<file path="config.mk">
export PLATFORM = asap7
export DESIGN_NAME = pipe_stage_ctrl
export DESIGN_NICKNAME = d
export VERILOG_FILES = /design/src/rtl/pipe_stage_ctrl.sv
export SDC_FILE = /design/constraint.sdc
export NUM_CORES = 1
export LEC_CHECK = 0
export ABC_AREA = 1
export BUFFER_PORTS_ARGS = -buffer_cell BUFx4_ASAP7_75t_R
export CAP_MARGIN = 15
export CORE_AREA = 1 1 12.4 12.6
export CORNER = BC
export CTS_BUF_LIST = BUFx8_ASAP7_75t_R
export DETAILED_ROUTE_END_ITERATION = 10
export DIE_AREA = 0 0 13.4 13.6
export PLACE_DENSITY_LB_ADDON = 0.1
export SYNTH_ARGS = -nofsm -noshare
export SYNTH_HDL_FRONTEND = slang
export SYNTH_SLANG_ARGS = --single-unit
</file>
<file path="constraint.sdc">
# times in ps, capacitances in fF
create_clock -name clk -period 185 [get_ports clk]
set_input_delay 18.5 -clock clk [delete_from_list [all_inputs] [get_ports clk]]
set_output_delay 18.5 -clock clk [all_outputs]
set_load 2 [all_outputs]
</file>
<file path="src/rtl/pipe_stage_ctrl.sv">
// Stage-control unit for the 5-stage pipeline: per-stage rst/en generation for bubbles,
// branch flushes and single-step debug, plus cycle/stall/flush counters.
module pipe_stage_ctrl #(
  parameter int RST_CYCLES = 2,
  parameter int CNT_W      = 32,
  parameter int STAT_W     = 16
) (
  input  logic              clk,
  input  logic              rst,
  input  logic              debug_en,
  input  logic              debug_step,
  input  logic              reg_stall,
  input  logic              branch_taken,
  output logic              if_rst,
  output logic              if_en,
  output logic              id_rst,
  output logic              id_en,
  output logic              exe_rst,
  output logic              exe_en,
  output logic              mem_rst,
  output logic              mem_en,
  output logic              wb_rst,
  output logic              wb_en,
  output logic              running,
  output logic [CNT_W-1:0]  cycle_cnt,
  output logic [STAT_W-1:0] stall_cnt,
  output logic [STAT_W-1:0] flush_cnt,
  output logic [1:0]        state_dbg
);

  typedef enum logic [1:0] {S_INIT, S_RUN, S_HALT, S_STEP} state_t;

  state_t     state, state_nxt;
  logic [3:0] hold_cnt, hold_nxt;
  logic       step_q;
  logic       step_edge;
  logic       advance;

  assign step_edge = debug_step & ~step_q;
  assign state_dbg = state;

  always_ff @(posedge clk) begin
    if (rst) begin
      state     <= S_INIT;
      hold_cnt  <= '0;
      step_q    <= 1'b0;
      cycle_cnt <= '0;
      stall_cnt <= '0;
      flush_cnt <= '0;
    end else begin
      state    <= state_nxt;
      hold_cnt <= hold_nxt;
      step_q   <= debug_step;
      if (advance) begin
        cycle_cnt <= cycle_cnt + CNT_W'(1);
        // A flush swallows any simultaneous stall, so only one of the two counts.
        if (branch_taken) begin
          if (flush_cnt != '1) flush_cnt <= flush_cnt + STAT_W'(1);
        end else if (reg_stall) begin
          if (stall_cnt != '1) stall_cnt <= stall_cnt + STAT_W'(1);
        end
      end
    end
  end

  always_comb begin
    state_nxt = state;
    hold_nxt  = hold_cnt;
    advance   = 1'b0;
    case (state)
      S_INIT: begin
        if (hold_cnt == 4'(RST_CYCLES - 1)) begin
          hold_nxt  = '0;
          state_nxt = debug_en ? S_HALT : S_RUN;
        end else begin
          hold_nxt = hold_cnt + 4'd1;
        end
      end
      S_RUN: begin
        advance = 1'b1;
        if (debug_en) state_nxt = S_HALT;
      end
      S_HALT: begin
        // Leaving step mode wins over a step request arriving in the same cycle.
        if (!debug_en)     state_nxt = S_RUN;
        else if (step_edge) state_nxt = S_STEP;
      end
      S_STEP: begin
        advance   = 1'b1;
        state_nxt = debug_en ? S_HALT : S_RUN;
      end
      default: state_nxt = S_INIT;
    endcase
  end

  // Stage controls; a stage held in reset always has its enable driven low.
  always_comb begin
    if_rst  = 1'b0; if_en  = 1'b0;
    id_rst  = 1'b0; id_en  = 1'b0;
    exe_rst = 1'b0; exe_en = 1'b0;
    mem_rst = 1'b0; mem_en = 1'b0;
    wb_rst  = 1'b0; wb_en  = 1'b0;
    running = 1'b0;
    if (rst || state == S_INIT) begin
      if_rst  = 1'b1;
      id_rst  = 1'b1;
      exe_rst = 1'b1;
      mem_rst = 1'b1;
      wb_rst  = 1'b1;
    end else if (advance) begin
      running = 1'b1;
      if (branch_taken) begin
        if_en   = 1'b1;
        id_rst  = 1'b1;
        exe_rst = 1'b1;
        mem_rst = 1'b1;
        wb_en   = 1'b1;
      end else if (reg_stall) begin
        exe_rst = 1'b1;
        mem_en  = 1'b1;
        wb_en   = 1'b1;
      end else begin
        if_en  = 1'b1;
        id_en  = 1'b1;
        exe_en = 1'b1;
        mem_en = 1'b1;
        wb_en  = 1'b1;
      end
    end
  end

endmodule
</file>
==> impl_results.md, run 1 <==
- Crit path DAT: approximately 170 ps
- Critical R2R Capture: flush_cnt[14]
- Yosys warnings: 1
- Maxcap violations: 0
- Power Density: 16900 nW/um^2
- Clk Latency, worst-skew pair: approximately 41 ps
- Gr usage total: 0.0847
- Synthesized Nets: ~540
- Hold Path Depth: 3
- Reg clk slew, reported paths: around 11 ps
- Fin crit period: around 190 ps
- Routability cong.: 0.529
- Worst slew margin: 0.794
- Total Power: 1.36 mW
- Residual DRC: 0
- CP Launch Type: flip-flop
- Worst Max-Slew Pin Slew: around 66 ps
- Clock buffer depth: 2
- Starting Density: 0.482
- Antenna Cells: 0
- Critical-path cell list: BUFx3 > BUFx6f > NAND2x2 > AND2x4 > NAND2x2 > AO21x1 > BUFx4f
- Port bufs: 82
- Final hold vios: 0
- Largest stage delay, worst path: roughly 38 ps
- Die Wd: ~13 um
- Post-synth top cells: NOR2x1 (93), INVx1 (87), NAND2x1 (82)
- Final #Nets: a little under 700
- H-tree depth: 3
- Peak VDD IR: just over 5 mV
- CTS tree: done
- Cell taking the most area after synthesis: DFFHQNx1
- Crit. End Element: output port
- Failing checks: setup timing
- Vias/cell: 5.95
- GRT overflow: 0
- HP Class: input pin to flip-flop
- Slew Limit Fails: 0
- Row cnt: 42
- PnR worst setup slack: -6.32 ps
- Max Freq: 5.23 GHz
- #FFs+latches synth: approximately 70
- Hpwl dp: 956 um
- Register-to-Register Path Depth: 8
- Top cell family by delay on the critical path: buffers and inverters
- Num CTS Buffers: 9
- Area growth syn-to-layout: 29.5%
- Reg2reg setup slack: between 8 and 9 ps
- Share of layout cells above drive strength 1: 0.329
- Distinct cell type count after synthesis: 26
- Most common cell in the netlist: NOR2x1
- Netlist Area Pre-Place: between 60 and 70 um^2
- Final number of setup-violating endpoints: 2
- Hold Slack: a little under 7 ps
- Fillers: 728
- CP required: 167 ps
- DR pass1 iterations: 3
- First-pass GRT wire length: 1.98 mm
- Routed len/inst: about 1.6 um
- I/O pin count: just over 80
- Outcome: finished with violations
- ANT nets after route: 0
- Cells taking the most area after synthesis: DFFHQNx1 (33%), NOR2x1 (13%), NAND2x1 (12%)
- Num Clock Sinks: between 70 and 80
- Vias in the first global route: 4584
- Core footprint: between 100 and 150 um^2
- Final wirelength: roughly 1.2 mm
- TNS Setup: -7.41 ps
- Hold path endpoint: state_dbg[0]
- Top_reg_cell synth: DFFHQNx1
- Mapped Cells: 535
- Largest net degree at the start of global routing: 36
- Yosys top cell area share: 0.334
- RSZ-0062 raised after global routing: yes
- CP max FO: 3
- Worst flop-to-flop path startpoint: flush_cnt[3]
- Clk_skew: roughly 2.3 ps
- Async S/R FF share, synth: 0
- Synthesized area per cell: between 0.1 and 0.15 um^2
- Root Buffer Master: BUFx8
- Via count: around 4600
- Top cell by count, worst path: NAND2x2
- Pre-CTS WS: about 1.6 ps
- Cell leakage power: around 54 nW
- Slowest cell on crit path: DFFHQNx1
- Final period util: 1.03
- Seq/Total Area, Yosys: 0.334
- Die height: ~14 um
- Crit Path Class: flip-flop to output port
- Crit path buf inv count: 3
- Worst hold start: debug_en
- Die area: ~180 um^2
- Initial DRC Count: 27
## flip-flops by register name, summed over array words and instances, names as in the netlist
register   count
cycle_cnt     32
step_q         1
stall_cnt     16
hold_cnt       4
state_dbg      2
flush_cnt     16
## per-stage QoR
stage	instances	cell area [um^2]	util
finish	767	80.3	0.624
global placement	745	77.0	0.599
CTS	765	79.9	0.621
detailed placement	745	77.0	0.599
global route	767	80.3	0.624
floorplan	535	62.1	-
## how the worst max path moves through the flow
stage | from | end | slack (ps) | depth (start not counted)
2_1_floorplan | flush_cnt[1] | flush_cnt[4] | -6 | 8
4_1_cts | state_dbg[0] | exe_rst | -7 | 7
3_3_place_gp | state_dbg[0] | exe_rst | 5 | 7
3_5_place_dp | state_dbg[0] | hold_cnt[1] | 2 | 7
6_report | state_dbg[0] | exe_rst | -6 | 7
5_1_grt | state_dbg[0] | exe_rst | -13 | 7
## report_power, final
group | internal, mW | switching (mW)
sequential | 0.604 | 0.0147
combinational | 0.138 | 0.148
clock | 0.248 | 0.204
total | 0.990 | 0.367
## worst register-to-register path: stages (launching register included)
cell      delay (ps)
DFFHQNx1          40
NOR2x1            17
NAND2x2           17
NOR2x2            16
AOI21x1           22
BUFx3             19
NAND2x1           11
AND2x2            19
NOR2x1             7
## cells by family (layout without fill, tap and decap cells)
family                 Yosys count  in the layout  share of synthesized area
AO/OA/AOI/OAI                  104            104                      0.186
AND/OR/NAND/NOR                249            249                      0.384
buffers and inverters          108            256                     0.0882
XOR/XNOR                         3              3                    0.00776
flip-flops                      71             71                      0.334
## cell usage in the layout (no fill, tap or decap), drive strengths merged
cell	Yosys	final
AND3	21	21
AOI21	47	47
NAND2	84	84
AND4	1	1
AND2	17	17
OA211	2	2
DFFHQN	71	71
XOR2	3	3
OA21	12	12
NOR3	3	3
AOI211	3	3
INV	91	94
OR3	2	2
NOR2	102	102
OAI21	19	19
OR4	6	6
AO21	21	21
OR2	2	2
NAND3	11	11
BUF	17	162
## timing repair
item,in CTS,in global routing
setup endpoints to repair,9,20
gates resized for setup,10,2
pin swaps,1,4
hold endpoints to repair,2,0
hold buffers,2,0
setup buffers,5,2
## final cells by class
cell class	instances	area [um^2]	area share
Clock buffer	10	1.75	0.0218
Tap cell	84	2.45	0.0305
Clock inverter	3	0.160	0.00200
Multi-Input combinational cell	356	36.4	0.454
Sequential cell	71	20.7	0.258
Inverter	91	4.04	0.0503
Timing Repair Buffer	152	14.8	0.184
## per-layer routing
layer | routed length [um] | up-vias | share of wire | GRT usage
M6 | 0 | 0 | 0 | 0
M2 | 456 | 2381 | 0.38 | 0.177
M3 | 605 | 172 | 0.51 | 0.177
M5 | 48 | 0 | 0.040 | 0.0338
M4 | 80 | 61 | 0.067 | 0.0246
M7 | 0 | - | 0 | 0
M1 | - | 1946 | - | -
Note: power is estimated with default switching activity, not from simulation.
==> inputs of run 2 (changes only) <==
clock period = 200 ps   (was 185 ps; I/O delays follow)
==> impl_results.md, run 2 (same netlist as run 1, synthesis figures left out) <==
- CTS tree: done (unchanged)
- Crit. End Element: output port (unchanged)
- Wl on M2: 495 um (was 456 um)
- Slew Limit Fails: 0 (unchanged)
- Critical-path cell list: BUFx3 > BUFx3 > NOR2x1 > AND3x1 > BUFx4 (was BUFx3 > BUFx6f > NAND2x2 > AND2x4 > NAND2x2 > AO21x1 > BUFx4f)
- Antenna Cells: 0 (unchanged)
- Crit path DAT: 172 ps (was 173 ps)
- Top cell by count, worst path: BUFx3 (was NAND2x2)
- Slowest cell on crit path: DFFHQNx1 (unchanged)
- Hpwl dp: 911 um (was 956 um)
- M4 wire len: 73 um (was 80 um)
- Final #Nets: 653 (was 687)
- RSZ-0062 raised after global routing: no (was yes)
- Routability cong.: 0.539 (was 0.529)
- ANT nets after route: 0 (unchanged)
- Worst slew margin: 0.790 (was 0.794)
- CP Launch Type: flip-flop (unchanged)
- Most frequent cells in the layout: NOR2x1 (93), INVx1 (89), BUFx4 (82) (was NOR2x1 (93), INVx1 (88), BUFx4 (80))
- Vias/cell: 6.07 (was 5.95)
- Power Density: 16200 nW/um^2 (was 16900 nW/um^2)
- Fillers: 765 (was 728)
- First-pass GRT wire length: 1.91 mm (was 1.98 mm)
- Via count: 4466 (was 4560)
- CP max FO: 5 (was 3)
- Max reg flops: 32 (unchanged)
- Core footprint: 129 um^2 (unchanged)
- Reg with most FFs: cycle_cnt (unchanged)
- Root Buffer Master: BUFx8 (unchanged)
- I/O pin count: 83 (unchanged)
- HP Class: input pin to flip-flop (unchanged)
- Largest regs: cycle_cnt (32), flush_cnt (16), stall_cnt (16) (unchanged)
- DR WL M3: 534 um (was 605 um)
- H-tree depth: 3 (unchanged)
- Worst Max-Slew Pin Slew: 67.1 ps (was 65.8 ps)
- Clock buffer depth: 2 (unchanged)
- Port bufs: 82 (unchanged)
- Area growth syn-to-layout: 23.9% (was 29.5%)
- Final hold vios: 0 (unchanged)
- Crit path buf inv count: 3 (unchanged)
- Gr usage total: 0.0817 (was 0.0847)
- Row cnt: 42 (unchanged)
- Largest net degree at the start of global routing: 36 (unchanged)
- Maxcap violations: 0 (unchanged)
- Routed len/inst: 1.57 um (was 1.55 um)
- Crit Path Class: flip-flop to output port (unchanged)
- Peak VDD IR: 4.73 mV (was 5.11 mV)
- Outcome: finished clean (was finished with violations)
- Initial DRC Count: 44 (was 27)
- Total Power: 1.24 mW (was 1.36 mW)
- Reg clk slew, reported paths: 12 ps (was 11 ps)
- Clk Latency, worst-skew pair: 41 ps (about the same)
- GRT overflow: 0 (unchanged)
- Num CTS Buffers: 9 (unchanged)
- TNS Setup: 0 ps (was -7.41 ps)
- Num Clock Sinks: 71 (unchanged)
- CP required: 180 ps (was 167 ps)
- Clk_skew: 2.79 ps (was 2.32 ps)
- Final wirelength: 1.15 mm (was 1.19 mm)
- Die Wd: 13.4 um (unchanged)
- Final period util: 0.961
- Commonest non-fill, non-tap cell in the layout: NOR2x1 (unchanged)
- Share of layout cells above drive strength 1: 0.287 (was 0.329)
- Final number of setup-violating endpoints: 0 (was 2)
- Vias in the first global route: 4387 (was 4584)
- Die height: 13.6 um (unchanged)
- Die area: 182 um^2 (unchanged)
- Fin crit period: approximately 190 ps
- DR pass1 iterations: 2 (was 3)
- Largest stage delay, worst path: 39 ps (was 38 ps)
- Residual DRC: 0 (unchanged)
- Top cell family by delay on the critical path: buffers and inverters (unchanged)
- Starting Density: 0.482 (unchanged)
- Cell leakage power: 49.1 nW (was 54.3 nW)
- Max Freq: between 5 and 6 GHz
## run 2: cell count changes in the layout (fill, tap and decap cells not counted), sizes merged
cell / before / now
BUF: 162 / 128
INV: 94 / 97
## run 2: per-layer routing
layer / track usage / vias up / part of all wire
M3: 0.161 / 181 / 0.46
M4: 0.0261 / 59 / 0.063
M1: - / 1883 / -
M7: 0 / - / 0
M6: 0 / 0 / 0
M5: 0.0338 / 0 / 0.043
M2: 0.178 / 2343 / 0.43
## run 2: what timing repair did
item | 4_1_cts | 5_1_grt
setup buffers | 2 | 2
endpoints found under the setup margin | 5 | 5
pin swaps | 0 | 1
hold endpoints to repair | 1 | 0
resized for setup | 1 | 1
hold buffers | 1 | 0
## run 2: layout make-up
class	count	area, um^2	area share
Tap cell	84	2.45	0.0319
Clock buffer	10	1.75	0.0228
Sequential cell	71	20.7	0.270
Timing Repair Buffer	118	11.6	0.151
Multi-Input combinational cell	356	35.9	0.467
Clock inverter	6	0.335	0.00437
Inverter	91	4.04	0.0526
## run 2: stage by stage
step | instance area [um^2] | worst slack (ps) | instances | hold WS (ps) | util
finish | 76.8 | 7.71 | 736 | 5.40 | 0.597
floorplan | 62.0 | 8.09 | 535 | 22.2 | -
global route | 76.8 | 1.79 | 736 | 4.91 | 0.597
CTS | 76.6 | 3.70 | 734 | 3.74 | 0.596
detailed placement | 74.2 | 2.25 | 715 | 36.7 | 0.577
global placement | 74.2 | 7.11 | 715 | 36.0 | 0.577
## run 2: power breakdown
group          switching, mW  internal (mW)
clock network          0.204          0.235
registers             0.0152          0.558
logic                  0.126          0.107
## run 2: worst reg2reg max path, stage by stage (launching register included)
cell and delay (ps):
DFFHQNx2 49, NOR2x2 17, NAND2x2 18, NOR2x2 17, AOI21x1 19, BUFx3 23, NAND2x1 13, AND2x2 19
NOR2x1 8
## run 2: worst paths after layout
check	startpoint	endpoint	slack [ps]	cells after the start
worst max-delay path	state_dbg[0]	id_en	8	5
worst min-delay path	rst	flush_cnt[7]	5	2
worst max register to register	flush_cnt[1]	flush_cnt[14]	10	8
worst min register to register	stall_cnt[15]	stall_cnt[15]	37	1
==> inputs of run 3 (changes only) <==
CORE_AREA = 1 1 11.2 13.9   (was 1 1 12.4 12.6)
DIE_AREA = 0 0 12.2 14.9   (was 0 0 13.4 13.6)
==> impl_results.md, run 3 (same netlist as run 1, synthesis figures left out) <==
- Gr usage total: 0.0833 (was 0.0817)
- Die Wd: 12.2 um (was 13.4 um)
- Reg clk slew, reported paths: 12 ps (about the same)
- Via count: 4442 (was 4466)
- CP Launch Type: flip-flop (unchanged)
- TNS Setup: 0 ps (unchanged)
- GRT overflow: 0 (unchanged)
- Power share of the clock group: 0.338 (was 0.352)
- Final hold vios: 0 (unchanged)
- Final #Nets: 654 (was 653)
- Routed len/inst: 1.61 um (was 1.57 um)
- Area growth syn-to-layout: 24.3% (was 23.9%)
- I/O pin count: 83 (unchanged)
- Clk_skew: 2.94 ps (was 2.79 ps)
- Sequential share of power: 0.463 (was 0.461)
- Crit Path Class: flip-flop to output port (unchanged)
- Maxcap violations: 0 (unchanged)
- Clock buffer depth: 2 (unchanged)
- Max reg flops: 32 (unchanged)
- Reg2reg setup slack: 8 ps (was 10 ps)
- Worst Max-Slew Pin Slew: 77.4 ps (was 67.1 ps)
- Starting Density: 0.481 (was 0.482)
- Crit. End Element: output port (unchanged)
- Vias in the first global route: 4415 (was 4387)
- Share of layout cells above drive strength 1: 0.286 (was 0.287)
- Switch share: 0.281 (was 0.277)
- DR pass1 iterations: 3 (was 2)
- Final wirelength: 1.20 mm (was 1.15 mm)
- CP required: 180 ps (about the same)
- Largest regs: cycle_cnt (32), flush_cnt (16), stall_cnt (16) (unchanged)
- Core footprint: 129 um^2 (about the same)
- CP max FO: 4 (was 5)
- Vias/cell: 5.95 (was 6.07)
- Final period util: 0.964 (was 0.961)
- Crit path DAT: 173 ps (was 172 ps)
- Int Power: 0.890 mW (was 0.900 mW)
- Largest net degree at the start of global routing: 36 (unchanged)
- Post-route cell area: 77.1 um^2 (was 76.8 um^2)
- Max Used Layer: M5 (unchanged)
- Wl on M2: 441 um (was 495 um)
- Row cnt: 47 (was 42)
- Antenna Cells: 0 (unchanged)
- Post-route core utilization: 0.598 (was 0.597)
- Die area: 182 um^2 (about the same)
- HP Class: input pin to flip-flop (unchanged)
- Fin crit period: 193 ps (was 192 ps)
- ANT nets after route: 0 (unchanged)
- Hold path endpoint: state_dbg[0] (was flush_cnt[7])
- Total Power: 1.24 mW (about the same)
- Cell leakage power: 48.9 nW (was 49.1 nW)
- Most frequent cells in the layout: NOR2x1 (93), INVx1 (90), BUFx4 (82) (was NOR2x1 (93), INVx1 (89), BUFx4 (82))
- Root Buffer Master: BUFx8 (unchanged)
- Register-to-Register Path Depth: 8 (unchanged)
- Num CTS Buffers: 9 (unchanged)
- Port bufs: 82 (unchanged)
- Outcome: finished clean (unchanged)
- RSZ-0062 raised after global routing: no (unchanged)
- Placed cell areas: 74.1 um^2 (was 74.2 um^2)
- Routability cong.: 0.553 (was 0.539)
- Max Freq: 5.19 GHz (was 5.20 GHz)
- Combinational fraction of design power: 0.199 (was 0.187)
- Sw Pwr: 0.348 mW (was 0.345 mW)
- Worst slew margin: 0.758 (was 0.790)
- Final number of setup-violating endpoints: 0 (unchanged)
- Commonest non-fill, non-tap cell in the layout: NOR2x1 (unchanged)
- Critical R2R Capture: cycle_cnt[8] (was flush_cnt[14])
- Hold Slack: 9.08 ps (was 5.40 ps)
- Clk Latency, worst-skew pair: 41 ps (about the same)
- Hpwl dp: 953 um (was 911 um)
- Worst hold start: debug_en (was rst)
- CTS tree: done (unchanged)
- Worst flop-to-flop path startpoint: state_dbg[0] (was flush_cnt[1])
- Slew Limit Fails: 0 (unchanged)
- Residual DRC: 0 (unchanged)
- Fillers: 751 (was 765)
- Hold Path Depth: 3 (was 2)
- Die height: 14.9 um (was 13.6 um)
- DR WL M3: 644 um (was 534 um)
- Reg with most FFs: cycle_cnt (unchanged)
- Initial DRC Count: 65 (was 44)
- First-pass GRT wire length: 2.00 mm (was 1.91 mm)
- Num Clock Sinks: 71 (unchanged)
- M4 wire len: 79 um (was 73 um)
- Peak VDD IR: 6.99 mV (was 4.73 mV)
- H-tree depth: 3 (unchanged)
- Power Density: 16100 nW/um^2 (was 16200 nW/um^2)
run 3: cell types whose count changed in the layout (fill, tap and decap cells not counted):
cell and delta:
INVx4 +1, INVx1 +1, NAND2x2 +1, BUFx8 -1, DFFHQNx2 -1, INVx3 -1, BUFx2 +1, DFFHQNx1 +1
NAND2x1 -1
run 3: worst max path at each step:
| stage | cells past startpoint | startpoint | endpoint | slack, ps |
|---|---|---|---|---|
| final | 6 | state_dbg[0] | exe_rst | 7 |
| after global routing | 8 | state_dbg[0] | cycle_cnt[8] | 0.5 |
| after CTS | 6 | state_dbg[0] | exe_rst | 0.2 |
| after detailed placement | 7 | flush_cnt[0] | flush_cnt[8] | 4 |
| after global placement | 7 | flush_cnt[0] | flush_cnt[8] | 8 |
| after floorplan | 8 | flush_cnt[0] | flush_cnt[4] | 8 |
run 3: layout make-up:
class,instances,area (um^2),share of cell area
Clock buffer,9,1.57,0.0204
Timing Repair Buffer,119,11.7,0.152
Multi-Input combinational cell,356,35.9,0.466
Tap cell,94,2.74,0.0356
Inverter,91,4.04,0.0524
Sequential cell,71,20.7,0.269
Clock inverter,7,0.394,0.00511
run 3: per-layer routing:
metal,vias to the layer above,global-route usage
M7,-,0
M3,152,0.184
M4,47,0.0264
M5,0,0.0268
M2,2359,0.165
M6,0,0
M1,1884,-
run 3: through the flow:
step | setup slack [ps] | instances
floorplan | 8.09 | 535
global placement | 7.73 | 721
detailed placement | 3.79 | 721
CTS | 0.216 | 742
global route | 0.465 | 747
finish | 7.15 | 747
run 3: timing repair:
action | in CTS | in global routing
setup endpoints to repair | 5 | 3
gates resized for setup | 2 | 1
hold buffers | 2 | 0
pin swaps | 0 | 2
endpoints found under the hold margin | 4 | 0
setup buffers | 3 | 5
run 3: power by group through the flow:
stage          Sequential [mW]  Combinational, mW  Clock (mW)
3_3_place_gp             0.590              0.211           0
2_1_floorplan            0.588              0.163           0
6_report                 0.573              0.246       0.418
4_1_cts                  0.574              0.230       0.424
3_5_place_dp             0.590              0.212           0
5_1_grt                  0.574              0.257       0.442
run 3: worst max-delay path, stage by stage (launching register included):
cell	delay [ps]
DFFHQNx1	41
BUFx6f	18
NAND2x2	9
AND2x2	17
NAND2x1	10
AO21x1	17
BUFx4	19
